`src/rtl/barrett_reducer.sv`:
```
// -----------------------------------------------------------------------------
// barrett_reducer
//
// Purpose:
//   Four-stage pipelined Barrett modular reduction. It sits between the
//   Karatsuba product stage and the butterfly add/sub logic. It takes the
//   double-width product x = {prod_H, prod_L} and returns x mod q, where q is
//   an odd K-bit NTT modulus (2^(K-1) < q < 2^K) and mu = floor(2^(2K) / q).
//   Flow control is valid/ready with one global advance: when the consumer
//   back-pressures a valid result, every stage freezes together. Empty
//   stages are not collapsed, so latency is always 4 cycles plus one cycle
//   per stall cycle.
//
// Parameters:
//   DATAWIDTH  width of each product half; the product is 2*DATAWIDTH bits
//   QWIDTH     bit length K of the modulus (QWIDTH <= DATAWIDTH)
//
// Ports:
//   clk        rising-edge clock
//   rst        asynchronous reset, active-high; clears all state
//   q          modulus; quasi-static while any stage holds valid data
//   mu         floor(2^(2K)/q), QWIDTH+1 bits; quasi-static like q
//   in_valid   prod_L/prod_H carry a product this cycle
//   in_ready   the pipe accepts input this cycle (= global advance)
//   prod_L     low half of the product
//   prod_H     high half of the product
//   out_valid  result carries a valid residue
//   out_ready  the consumer takes the result this cycle
//   result     x mod q in [0, q-1] whenever x < q^2
// -----------------------------------------------------------------------------
module barrett_reducer #(
  parameter int DATAWIDTH = 32,
  parameter int QWIDTH    = 12
) (
  input  logic                 clk,
  input  logic                 rst,
  input  logic [QWIDTH-1:0]    q,
  input  logic [QWIDTH:0]      mu,
  input  logic                 in_valid,
  output logic                 in_ready,
  input  logic [DATAWIDTH-1:0] prod_L,
  input  logic [DATAWIDTH-1:0] prod_H,
  output logic                 out_valid,
  input  logic                 out_ready,
  output logic [QWIDTH-1:0]    result
);

  localparam int K   = QWIDTH;
  localparam int XW  = 2 * DATAWIDTH;  // full product width
  localparam int QHW = K + 1;          // width of the quotient estimates q1, q3
  localparam int Q2W = 2 * K + 2;      // width of q1 * mu
  localparam int RW  = K + 2;          // arithmetic is done modulo 2^(K+2)

  // ---------------------------------------------------------------------------
  // Global advance. A stage may only move when the output slot is free or
  // being drained this cycle; every stage shares this single enable.
  // ---------------------------------------------------------------------------
  logic adv;
  logic v1, v2, v3, v4;

  assign adv       = out_ready | ~v4;
  assign in_ready  = adv;
  assign out_valid = v4;

  // ---------------------------------------------------------------------------
  // Pipeline registers
  // ---------------------------------------------------------------------------
  logic [XW-1:0]  x_s1;     // S1: full operand
  logic [Q2W-1:0] q2_s2;    // S2: q1 * mu
  logic [RW-1:0]  xlo_s2;   // S2: x mod 2^(K+2)
  logic [RW-1:0]  t_s3;     // S3: (q3 * q) mod 2^(K+2)
  logic [RW-1:0]  xlo_s3;   // S3: x mod 2^(K+2), carried alongside t
  logic [K-1:0]   res_s4;   // S4: fully reduced residue

  // ---------------------------------------------------------------------------
  // Combinational datapath between the registers
  // ---------------------------------------------------------------------------
  logic [QHW-1:0] q1;
  logic [Q2W-1:0] q2;
  logic [QHW-1:0] q3;
  logic [RW-1:0]  t;
  logic [RW-1:0]  r;
  logic [RW-1:0]  r_fix;
  logic [RW-1:0]  q_ext;
  logic [RW-1:0]  two_q;

  // S1 -> S2: first quotient estimate. For x < q^2 < 2^(2K) the shifted value
  // fits in K+1 bits, so the truncation only matters for out-of-range x.
  assign q1 = QHW'(x_s1 >> (K - 1));

  // Both operands are widened to the product width so that no partial
  // product bits are lost before the shift in the next stage.
  assign q2 = Q2W'(q1) * Q2W'(mu);

  // S2 -> S3: second shift yields the quotient estimate, which undershoots
  // the true quotient by at most 2. Only the low K+2 bits of q3*q are needed
  // because the remainder is known to fit in that range.
  assign q3 = QHW'(q2_s2 >> (K + 1));
  assign t  = RW'(q3) * RW'(q);

  // S3 -> S4: remainder estimate in [0, 3q), then at most one subtraction
  // of q or 2q. Wrapping subtraction is intended here.
  assign r     = xlo_s3 - t_s3;
  assign q_ext = RW'(q);
  assign two_q = q_ext << 1;

  always_comb begin
    // NOTE: r_fix gets a default before any branch so every path assigns it;
    // a path that left it unassigned would infer a latch.
    r_fix = r;
    if (r >= two_q) begin
      r_fix = r - two_q;
    end else if (r >= q_ext) begin
      r_fix = r - q_ext;
    end
  end

  // ---------------------------------------------------------------------------
  // Sequential state. Valid bits shift on every advance so bubbles travel
  // with the data; data registers only load when their upstream stage holds
  // valid data, which keeps result steady across bubbles.
  // ---------------------------------------------------------------------------
  always_ff @(posedge clk or posedge rst) begin
    if (rst) begin
      // NOTE: the data registers are reset as well as the valid bits because
      // result must read 0 during and after reset, and it keeps X out of
      // the multipliers in simulation.
      v1     <= 1'b0;
      v2     <= 1'b0;
      v3     <= 1'b0;
      v4     <= 1'b0;
      x_s1   <= '0;
      q2_s2  <= '0;
      xlo_s2 <= '0;
      t_s3   <= '0;
      xlo_s3 <= '0;
      res_s4 <= '0;
    end else if (adv) begin
      // NOTE: non-blocking assignments let every stage sample the previous
      // cycle's value of its neighbour, which is what makes this a shift.
      v1 <= in_valid;
      v2 <= v1;
      v3 <= v2;
      v4 <= v3;

      if (in_valid) begin
        x_s1 <= {prod_H, prod_L};
      end
      if (v1) begin
        q2_s2  <= q2;
        xlo_s2 <= RW'(x_s1);
      end
      if (v2) begin
        t_s3   <= t;
        xlo_s3 <= xlo_s2;
      end
      if (v3) begin
        res_s4 <= K'(r_fix);
      end
    end
  end

  assign result = res_s4;

  // ---------------------------------------------------------------------------
  // Interface contracts
  // ---------------------------------------------------------------------------

  // A result that is offered but not taken must stay put on the next cycle.
  a_hold_under_backpressure : assert property (
    @(posedge clk) disable iff (rst)
      (out_valid && !out_ready) |=> (out_valid && $stable(result))
  );

  // q and mu feed stages 2 and 3 directly; changing them with data in
  // flight would corrupt those results.
  a_modulus_quasi_static : assert property (
    @(posedge clk) disable iff (rst)
      (v1 || v2 || v3 || v4) |=> ($stable(q) && $stable(mu))
  );

endmodule

```
`config.mk`:
```
export PLATFORM = asap7
export DESIGN_NAME = barrett_reducer
export DESIGN_NICKNAME = d
export VERILOG_FILES = /design/src/rtl/barrett_reducer.sv
export SDC_FILE = /design/constraint.sdc
export NUM_CORES = 1
export LEC_CHECK = 0
export BUFFER_PORTS_ARGS = -buffer_cell BUFx3_ASAP7_75t_R
export CAP_MARGIN = 30
export CORE_MARGIN = 2
export CORE_UTILIZATION = 45
export CORNER = BC
export CTS_CLUSTER_SIZE = 25
export DETAILED_ROUTE_END_ITERATION = 6
export PLACE_DENSITY_LB_ADDON = 0.05
export REMOVE_ABC_BUFFERS = 1
export SLEW_MARGIN = 40
export SYNTH_ARGS = -nofsm -noshare
export SYNTH_HDL_FRONTEND = slang
export SYNTH_SLANG_ARGS = --single-unit
```
`constraint.sdc`:
```
# times in ps, capacitances in fF
create_clock -name clk -period 595 [get_ports clk]
set_input_delay 59.5 -clock clk [delete_from_list [all_inputs] [get_ports clk]]
set_output_delay 59.5 -clock clk [all_outputs]
set_load 0.5 [all_outputs]
```
==> results of run 1 <==
[per-stage QoR]
step                      instances   util  area [sq um]  worst slack, ps  hold WS [ps]
final                          1827  0.488           201             20.4          16.6
after global routing           1827  0.488           201             1.92          12.4
after CTS                      1826  0.487           201             19.6          13.6
after detailed placement       1810  0.483           199             24.1          38.2
after global placement         1810  0.483           199             25.2          38.1
after floorplan                1574      -           187             1.18          36.9
[synthesized netlist by cell type (20+ instances only)]
cell	count	area share
INVx1	332	0.077
AND2x2	278	0.13
FAx1	190	0.21
XNOR2x2	105	0.090
DFFASRHQNx1	95	0.19
NAND2x1	74	0.035
OA21x2	73	0.040
BUFx2	64	0.025
MAJx2	53	0.037
XOR2x2	46	0.039
AO21x1	43	0.020
NOR2x1	37	0.017
AOI21x1	30	0.019
OA211x2	25	0.016
OR3x1	22	0.010
AND3x1	20	0.0093
OR2x2	20	0.0093
[kinds of logic after synthesis]
kind of cell,Yosys count,share of synthesized area
xor+xnor,154,0.132
simple gates,464,0.220
compound gates,191,0.109
buf+inv,397,0.103
flops,95,0.192
other cells,1,0.000233
fa+ha+maj,243,0.244
[metal layers]
layer / up-vias / GRT usage / routed length, um
M1: 4371 / - / -
M2: 7033 / 0.176 / 1420
M3: 406 / 0.158 / 1800
M4: 52 / 0.0129 / 207
M5: 0 / 0.0159 / 94
M6: 0 / 0 / 0
M7: - / 0 / 0
[sequential cells by signal (all words and copies together), names as in the netlist]
name / cells
out_valid: 1
q2_s2: 13
v3: 1
xlo_s2: 14
result: 12
x_s1: 24
v2: 1
xlo_s3: 14
v1: 1
t_s3: 14
[path summary, 6_finish.rpt]
| check | start | end | slack, ps |
|---|---|---|---|
| setup / recovery | xlo_s3[0] | result[7] | 20 |
| hold / removal | rst | x_s1[16] | 17 |
| setup reg to reg | xlo_s3[0] | result[7] | 20 |
| hold reg to reg | result[2] | result[2] | 38 |
| max in group asynchronous | rst | result[11] | 483 |
| min in group clk | prod_L[15] | x_s1[15] | 17 |
[cell type report]
type / instances / area (sq um)
Multi-Input combinational cell: 1052 / 132
Timing Repair Buffer: 87 / 7.96
Clock buffer: 11 / 1.06
Tie cell: 95 / 4.16
Tap cell: 150 / 4.37
Clock inverter: 5 / 0.714
Sequential cell: 95 / 36.0
Fill cell: 2306 / 211
Inverter: 332 / 14.5
==> parameters.txt, run 1 <==
Parameter                              Value

Critical path
  Crit path buf inv count    2
  Count of cells along the worst register-to-register path    23
  Data required time of the worst path    roughly 630 ps
  Critical path's top delay family    adder cells
  Data arrival time of the critical path    approximately 610 ps
  Slowest cell on crit path    DFFASRHQNx1
  Critical path's most frequent cell    MAJx2
  Cells traversed along the worst timing path    NAND2x1 > FAx1 > MAJx2 > MAJx2 > FAx1 > INVx1 > MAJx2 > MAJx2 > FAx1 > FAx1 > INVx1 > FAx1 > XOR2x2 > XNOR2x2 > AO22x1 > OA22x2 > MAJx2 > MAJx2 > AND2x2 > AND3x1 > AO21x1 > XNOR2x2 > OA21x2
  Crit end category    register
  Slowest Stage Delay on Critical Path    54 ps
  Maximum fanout along the worst path    13
  Critical Path Source Type    register
  Type of the worst setup path    register to register
  Cell count along the critical path    23

Clock tree
  CTS tree    built
  Number of buffers inserted by hold repair at cts    0
  Number of sinks handled by clock tree synthesis    95
  H-tree depth reported by CTS    3
  Cts repair resizes    0
  Clk pin slew, worst setup/hold paths    between 20 and 25 ps
  Clock Tree Buf Depth    2
  Buffer type at the clock tree root    BUFx4
  Number of buffers added for setup after CTS    0
  Number of CTS-inserted buffers    9
  Worst-skew pair later-pin latency    approximately 53 ps

Yosys
  Async S/R FF share, synth    1.00
  Sequential area share after synthesis    0.192
  Syn. warnings    1
  Cell count after synthesis    1545
  Leading register cell type out of synthesis    DFFASRHQNx1
  Syn_area_per_cell    ~0.12 sq um
  Post-Synthesis Cell Area    around 190 sq um
  Number of distinct library cell variants in the gate-level netlist after synthesis    approximately 40
  #FFs+latches synth    95

Floorplanning
  Number of primary I/O pins    roughly 110
  Starting Density    0.455
  Die H    24.4 um
  Area enclosed by the die boundary    596 sq um
  Horiz. Die Dim    ~24 um
  Core area    approximately 400 sq um
  Number of standard-cell rows in the floorplan    between 70 and 80

Routing
  Drt via density    6.49
  Per-cell routed wire length    between 1.5 and 2 um
  Vias post-DR    11862
  First DRT Iteration DRCs    293
  Count of nets left with antenna violations after detail routing    0
  Total wire length    between 3 and 4 mm
  Post-detailed-route DRC marker count    0
  1st-pass router iterations    4

Timing
  Least-Margin Pin Slew    145 ps
  Count of final setup violators    0
  Number of failing hold endpoints at the final stage    0
  RSZ-0062 raised after global routing    no
  Worst rel slew slack    0.548
  Worst Clk Skew    5.73 ps
  Achievable frequency    1.74 GHz
  Final worst path period need    575 ps
  Period utilization    0.966
  Setup TNS after final layout    0 ps
  Number of slew-limit violations in the final report    0

Flow run
  MaxCap Viol Count    0

Place
  Total half-perimeter wirelength after legalization and detailed placement    a little under 3 mm
  Number of input and output port buffers inserted    66
  Final weighted congestion in routability-driven placement    between 0.5 and 0.6

Final layout
  Commonest cells after routing, fill and taps aside    INVx1 (331), AND2x2 (278), FAx1 (190), XNOR2x2 (105)
  Net count reported at finish    about 2000
  Most common cell after layout, fill and taps aside    INVx1
  Number of diodes added for antenna fixing    0
  Fraction of final layout cells with drive strength greater than 1    0.426
  Layout Area Growth over Synthesis    7.22%

Global route
  Maximum number of pins on one net before global-route repair    52
  Total congestion overflow after global routing    0
  Total GRT Usage    0.0747
  Wire length of the first global-routing pass    around 5.9 mm
  Via count of the first global-routing pass    11545

Min path
  Hold/Removal Path Class    input pin to async pin

Status
  Result of the run    complete, no violations
Power of run 1 is not shown: default switching activity piles up to over one toggle a cycle in this logic, so the estimate is an artifact.
==> run 2, diff against run 1 <==
- CTS_BUF_LIST: default -> BUFx4_ASAP7_75t_R
- clock period: 595 -> 580 ps (I/O delays scaled with it)
==> parameters.txt, run 2 (synthesis gave the netlist of run 1 again) <==
Parameter                              Value

Status
  Result of the run    complete, no violations (unchanged)

Routing
  Post-route M2 wirelength    1.43 mm (was 1.42 mm)
  Count of nets left with antenna violations after detail routing    0 (unchanged)
  Vias post-DR    11760 (was 11862)
  Wire length on M4    187 um (was 207 um)
  DR WL M3    1.85 mm (was 1.80 mm)
  Total wire length    3.55 mm (was 3.52 mm)
  1st-pass router iterations    4 (unchanged)
  Per-cell routed wire length    1.93 um (about the same)
  Drt via density    6.40 (was 6.49)
  Post-detailed-route DRC marker count    0 (unchanged)
  First DRT Iteration DRCs    301 (was 293)

Flow run
  MaxCap Viol Count    0 (unchanged)

Critical path
  Crit end category    register (unchanged)
  Launch instance of the worst register-to-register path    t_s3[0] (was xlo_s3[0])
  Critical path destination    result[7] (unchanged)
  End of the worst register-to-register path    result[7] (unchanged)
  Count of cells along the worst register-to-register path    24 (was 23)
  Data required time of the worst path    620 ps (was 634 ps)
  Launch point of the critical path    t_s3[0] (was xlo_s3[0])
  Critical Path Source Type    register (unchanged)
  Reg2reg setup slack    24 ps (was 20 ps)
  Type of the worst setup path    register to register (unchanged)
  Maximum fanout along the worst path    13 (unchanged)
  Data arrival time of the critical path    597 ps (was 614 ps)

Final layout
  Register name with the most flops    x_s1 (unchanged)
  Final cell utilization of the core    0.493 (was 0.488)
  Number of diodes added for antenna fixing    0 (unchanged)
  Layout Area Growth over Synthesis    8.27% (was 7.22%)
  Commonest cells after routing, fill and taps aside    INVx1 (331), AND2x2 (278), FAx1 (190), XNOR2x2 (105) (unchanged)
  Fraction of final layout cells with drive strength greater than 1    0.430 (was 0.426)
  Number of flip-flops under the largest register name    24 (unchanged)
  Net count reported at finish    1965 (was 1955)
  Most common cell after layout, fill and taps aside    INVx1 (unchanged)

Clock tree
  Clk pin slew, worst setup/hold paths    25 ps (was 24 ps)
  Clock Tree Buf Depth    2 (unchanged)
  H-tree depth reported by CTS    3 (unchanged)
  Cts repair resizes    0 (unchanged)
  Number of sinks handled by clock tree synthesis    95 (unchanged)
  Worst-skew pair later-pin latency    55 ps (was 53 ps)
  Buffer type at the clock tree root    BUFx4 (unchanged)
  CTS tree    built (unchanged)
  Number of CTS-inserted buffers    9 (unchanged)

Floorplanning
  Starting Density    0.455 (unchanged)
  Number of standard-cell rows in the floorplan    75 (unchanged)
  Number of primary I/O pins    107 (unchanged)
  Horiz. Die Dim    24.4 um (unchanged)
  Die H    24.4 um (unchanged)
  Core area    412 sq um (unchanged)
  Area enclosed by the die boundary    596 sq um (unchanged)

Timing
  Least-Margin Pin Slew    140 ps (was 145 ps)
  Number of slew-limit violations in the final report    0 (unchanged)
  Worst Clk Skew    5.40 ps (was 5.73 ps)
  Number of failing hold endpoints at the final stage    0 (unchanged)
  RSZ-0062 raised after global routing    no (unchanged)
  Period utilization    0.959 (was 0.966)
  Worst rel slew slack    0.564 (was 0.548)
  Count of final setup violators    0 (unchanged)
  Achievable frequency    1.80 GHz (was 1.74 GHz)
  Final worst path period need    556 ps (was 575 ps)

Global route
  Maximum number of pins on one net before global-route repair    38 (was 52)
  Wire length of the first global-routing pass    5.90 mm (was 5.85 mm)
  Total GRT Usage    0.0755 (was 0.0747)
  Total congestion overflow after global routing    0 (unchanged)
  Via count of the first global-routing pass    11712 (was 11545)

Place
  Final weighted congestion in routability-driven placement    0.556 (was 0.559)
  Number of input and output port buffers inserted    66 (unchanged)
  Total half-perimeter wirelength after legalization and detailed placement    3.02 mm (was 2.94 mm)

Min path
  Hold/Removal Path Class    input pin to async pin (unchanged)
==> run 2: cell types whose count changed in the layout (fill, tap and decap cells not counted), moves of 2 or more <==
cell / delta
BUFx6f: -2
BUFx3: +10
BUFx2: -2
CKINVDCx6p67: +2
==> run 2: per-layer routing <==
metal | GRT usage | vias up | part of all wire
M6 | 0 | 0 | 0
M5 | 0.0153 | 0 | 0.023
M2 | 0.175 | 6986 | 0.40
M1 | - | 4389 | -
M3 | 0.161 | 344 | 0.52
M7 | 0 | - | 0
M4 | 0.0133 | 41 | 0.053
==> run 2: layout make-up <==
| type | instances | area, sq um |
|---|---|---|
| repair buffers | 97 | 8.92 |
| clock buffers | 9 | 0.919 |
| multi-input cells | 1052 | 132 |
| well taps | 150 | 4.37 |
| tie cells | 95 | 4.16 |
| flip-flops and latches | 95 | 36.0 |
| fillers | 2408 | 209 |
| clock inverters | 7 | 1.87 |
| inverters | 332 | 14.5 |
==> run 2: repair_timing <==
action,in CTS,in global routing
setup buffers,0,2
setup endpoints to repair,0,1
hold buffers,0,0
==> run 2: how the worst min path moves through the flow <==
stage,from,endpoint,cells past startpoint
global route,rst,x_s1[17],2
global placement,result[4],result[4],1
CTS,rst,x_s1[17],2
finish,rst,x_s1[17],2
floorplan,result[4],result[4],1
detailed placement,result[2],result[2],1
==> run 2: worst max-delay path, stage by stage, from the launching register on <==
cell         delay (ps)
DFFASRHQNx1          47
INVx1                12
NAND2x1              13
FAx1                 24
MAJx2                27
MAJx2                21
FAx1                 15
INVx1                16
MAJx2                23
MAJx2                21
FAx1                 20
FAx1                 26
INVx1                15
FAx1                 22
XOR2x2               30
XNOR2x2              26
AO22x1               20
OA22x2               21
MAJx2                21
MAJx2                25
AND2x2               27
AND3x1               16
AO21x1               16
XNOR2x2              20
OA21x2               14
==> run 2: stage by stage <==
| stage | std cells | hold WS, ps | TNS [ps] | setup WS (ps) | area [sq um] |
|---|---|---|---|---|---|
| after CTS | 1835 | 1.29 | 0 | 17.0 | 203 |
| final | 1837 | 6.28 | 0 | 23.5 | 203 |
| after global placement | 1816 | 38.2 | 0 | 23.1 | 199 |
| after floorplan | 1574 | 36.9 | -35.0 | -13.8 | 187 |
| after detailed placement | 1819 | 38.4 | 0 | 23.5 | 200 |
| after global routing | 1837 | 1.10 | 0 | 1.49 | 203 |
Power of run 2 is left out for the same reason.
==> run 3, diff against run 2 <==
- CORE_UTILIZATION: 45 -> 25
- clock period: 580 -> 550 ps (I/O delays scaled with it)
==> parameters.txt, run 3 (synthesis gave the netlist of run 1 again) <==
Parameter                              Value

Critical path
  Slowest Stage Delay on Critical Path    46 ps (was 47 ps)
  Crit path buf inv count    5 (was 3)
  Type of the worst setup path    register to register (unchanged)
  Data arrival time of the critical path    578 ps (was 597 ps)
  Cells traversed along the worst timing path    INVx1 > NAND2x1 > FAx1 > INVx1 > FAx1 > FAx1 > FAx1 > FAx1 > INVx1 > FAx1 > MAJx2 > MAJx2 > FAx1 > FAx1 > INVx1 > MAJx2 > MAJx2 > AND2x4 > NAND2x2 > BUFx6f > AO21x1 > OA21x2 > XNOR2x2 > OA21x2 (was INVx1 > NAND2x1 > FAx1 > MAJx2 > MAJx2 > FAx1 > INVx1 > MAJx2 > MAJx2 > FAx1 > FAx1 > INVx1 > FAx1 > XOR2x2 > XNOR2x2 > AO22x1 > OA22x2 > MAJx2 > MAJx2 > AND2x2 > AND3x1 > AO21x1 > XNOR2x2 > OA21x2)
  Critical path's top delay family    adder cells (unchanged)
  Critical path's most frequent cell    FAx1 (was MAJx2)
  Data required time of the worst path    593 ps (was 620 ps)
  Crit end category    register (unchanged)
  Maximum fanout along the worst path    6 (was 13)
  Slowest cell on crit path    DFFASRHQNx1 (unchanged)
  Critical Path Source Type    register (unchanged)

Final layout
  Layout Area Growth over Synthesis    12.6% (was 8.27%)
  Most common cell after layout, fill and taps aside    INVx1 (unchanged)
  Number of diodes added for antenna fixing    0 (unchanged)
  Commonest cells after routing, fill and taps aside    INVx1 (326), AND2x2 (276), FAx1 (190), BUFx3 (138), XNOR2x2 (105) (was INVx1 (331), AND2x2 (278), FAx1 (190), XNOR2x2 (105))
  Fraction of final layout cells with drive strength greater than 1    0.450 (was 0.430)
  Final cell utilization of the core    0.286 (was 0.493)
  Net count reported at finish    2019 (was 1965)
  Fill count    3674 (was 2408)
  Number of flip-flops under the largest register name    24 (unchanged)
  Register name with the most flops    x_s1 (unchanged)

Floorplanning
  Core area    738 sq um (was 412 sq um)
  Number of primary I/O pins    107 (unchanged)
  Number of standard-cell rows in the floorplan    100 (was 75)
  Horiz. Die Dim    31.4 um (was 24.4 um)
  Die H    31.4 um (was 24.4 um)
  Starting Density    0.254 (was 0.455)
  Area enclosed by the die boundary    986 sq um (was 596 sq um)

Flow run
  MaxCap Viol Count    0 (unchanged)

Clock tree
  Clock Tree Buf Depth    2 (unchanged)
  H-tree depth reported by CTS    3 (unchanged)
  Buffer type at the clock tree root    BUFx4 (unchanged)
  Clk pin slew, worst setup/hold paths    26 ps (was 25 ps)
  Worst-skew pair later-pin latency    55 ps (about the same)
  CTS tree    built (unchanged)
  Number of sinks handled by clock tree synthesis    95 (unchanged)
  Number of CTS-inserted buffers    9 (unchanged)

Place
  Number of input and output port buffers inserted    66 (unchanged)
  Pre-CTS setup slack    4.58 ps (was 23.5 ps)
  Total half-perimeter wirelength after legalization and detailed placement    3.70 mm (was 3.02 mm)
  Final weighted congestion in routability-driven placement    0.548 (was 0.556)

Status
  Result of the run    complete, no violations (unchanged)

Routing
  1st-pass router iterations    2 (was 4)
  Vias post-DR    12169 (was 11760)
  Per-cell routed wire length    2.20 um (was 1.93 um)
  Count of nets left with antenna violations after detail routing    0 (unchanged)
  First DRT Iteration DRCs    214 (was 301)
  Post-detailed-route DRC marker count    0 (unchanged)
  Drt via density    6.11 (was 6.40)
  Total wire length    4.39 mm (was 3.55 mm)

Global route
  Total GRT Usage    0.0546 (was 0.0755)
  Total congestion overflow after global routing    0 (unchanged)
  Via count of the first global-routing pass    12076 (was 11712)
  Maximum number of pins on one net before global-route repair    53 (was 38)
  Wire length of the first global-routing pass    6.85 mm (was 5.90 mm)

Timing
  Post-Route Hold Slack    10.0 ps (was 6.28 ps)
  Number of slew-limit violations in the final report    0 (unchanged)
  Worst setup margin    15.1 ps (was 23.5 ps)
  Least-Margin Pin Slew    140 ps (about the same)
  Setup TNS after final layout    0 ps (unchanged)
  Number of failing hold endpoints at the final stage    0 (unchanged)
  Period utilization    0.972 (was 0.959)
  Count of final setup violators    0 (unchanged)
  Achievable frequency    1.87 GHz (was 1.80 GHz)
  RSZ-0062 raised after global routing    yes (was no)
  Worst Clk Skew    3.98 ps (was 5.40 ps)
  Final worst path period need    535 ps (was 556 ps)
  Worst rel slew slack    0.563 (was 0.564)

Min path
  Hold/Removal Path Class    input pin to register (was input pin to async pin)
run 3: changes by cell type in the layout (fill, tap and decap cells not counted), sizes merged:
cell,delta
BUF,+54
INV,+1
CKINVDC,-1
run 3: per-stage QoR:
step,area (sq um),std cells
after detailed placement,206,1958
after CTS,209,1974
after global placement,206,1958
after global routing,211,1992
after floorplan,187,1574
final,211,1992
run 3: final timing paths:
| kind | start | end | slack (ps) | depth (start not counted) |
|---|---|---|---|---|
| min in group asynchronous | rst | x_s1[17] | 16 | 3 |
| worst min register to register | result[4] | result[4] | 40 | 1 |
| worst max register to register | t_s3[0] | result[11] | 15 | 24 |
| worst max-delay path | t_s3[0] | result[11] | 15 | 24 |
| worst min-delay path | prod_L[1] | x_s1[1] | 10 | 2 |
| max in group asynchronous | rst | q2_s2[22] | 445 | 5 |
run 3: metal layers:
layer,vias to the layer above,routed length [um],track usage
M1,4495,-,-
M2,7409,1940,0.130
M3,219,2220,0.113
M4,46,141,0.0118
M5,0,76,0.00947
M6,0,0,0
M7,-,0,0
run 3: final cells by class:
| cell class | instances | area (sq um) | share of cell area |
|---|---|---|---|
| clock inverters | 7 | 1.60 | 0.00760 |
| flip-flops and latches | 95 | 36.0 | 0.171 |
| well taps | 251 | 7.32 | 0.0347 |
| tie cells | 95 | 4.16 | 0.0197 |
| inverters | 332 | 14.6 | 0.0692 |
| clock buffers | 9 | 0.919 | 0.00435 |
| multi-input cells | 1052 | 132 | 0.627 |
| repair buffers | 151 | 14.1 | 0.0667 |
run 3: repair_timing:
action,in CTS,in global routing
cloned,0,1
gates resized for setup,0,11
endpoints found under the hold margin,0,4
setup buffers,0,14
endpoints found under the setup margin,1,18
pin swaps,1,25
hold buffers,0,1
Power of run 3 is left out for the same reason.
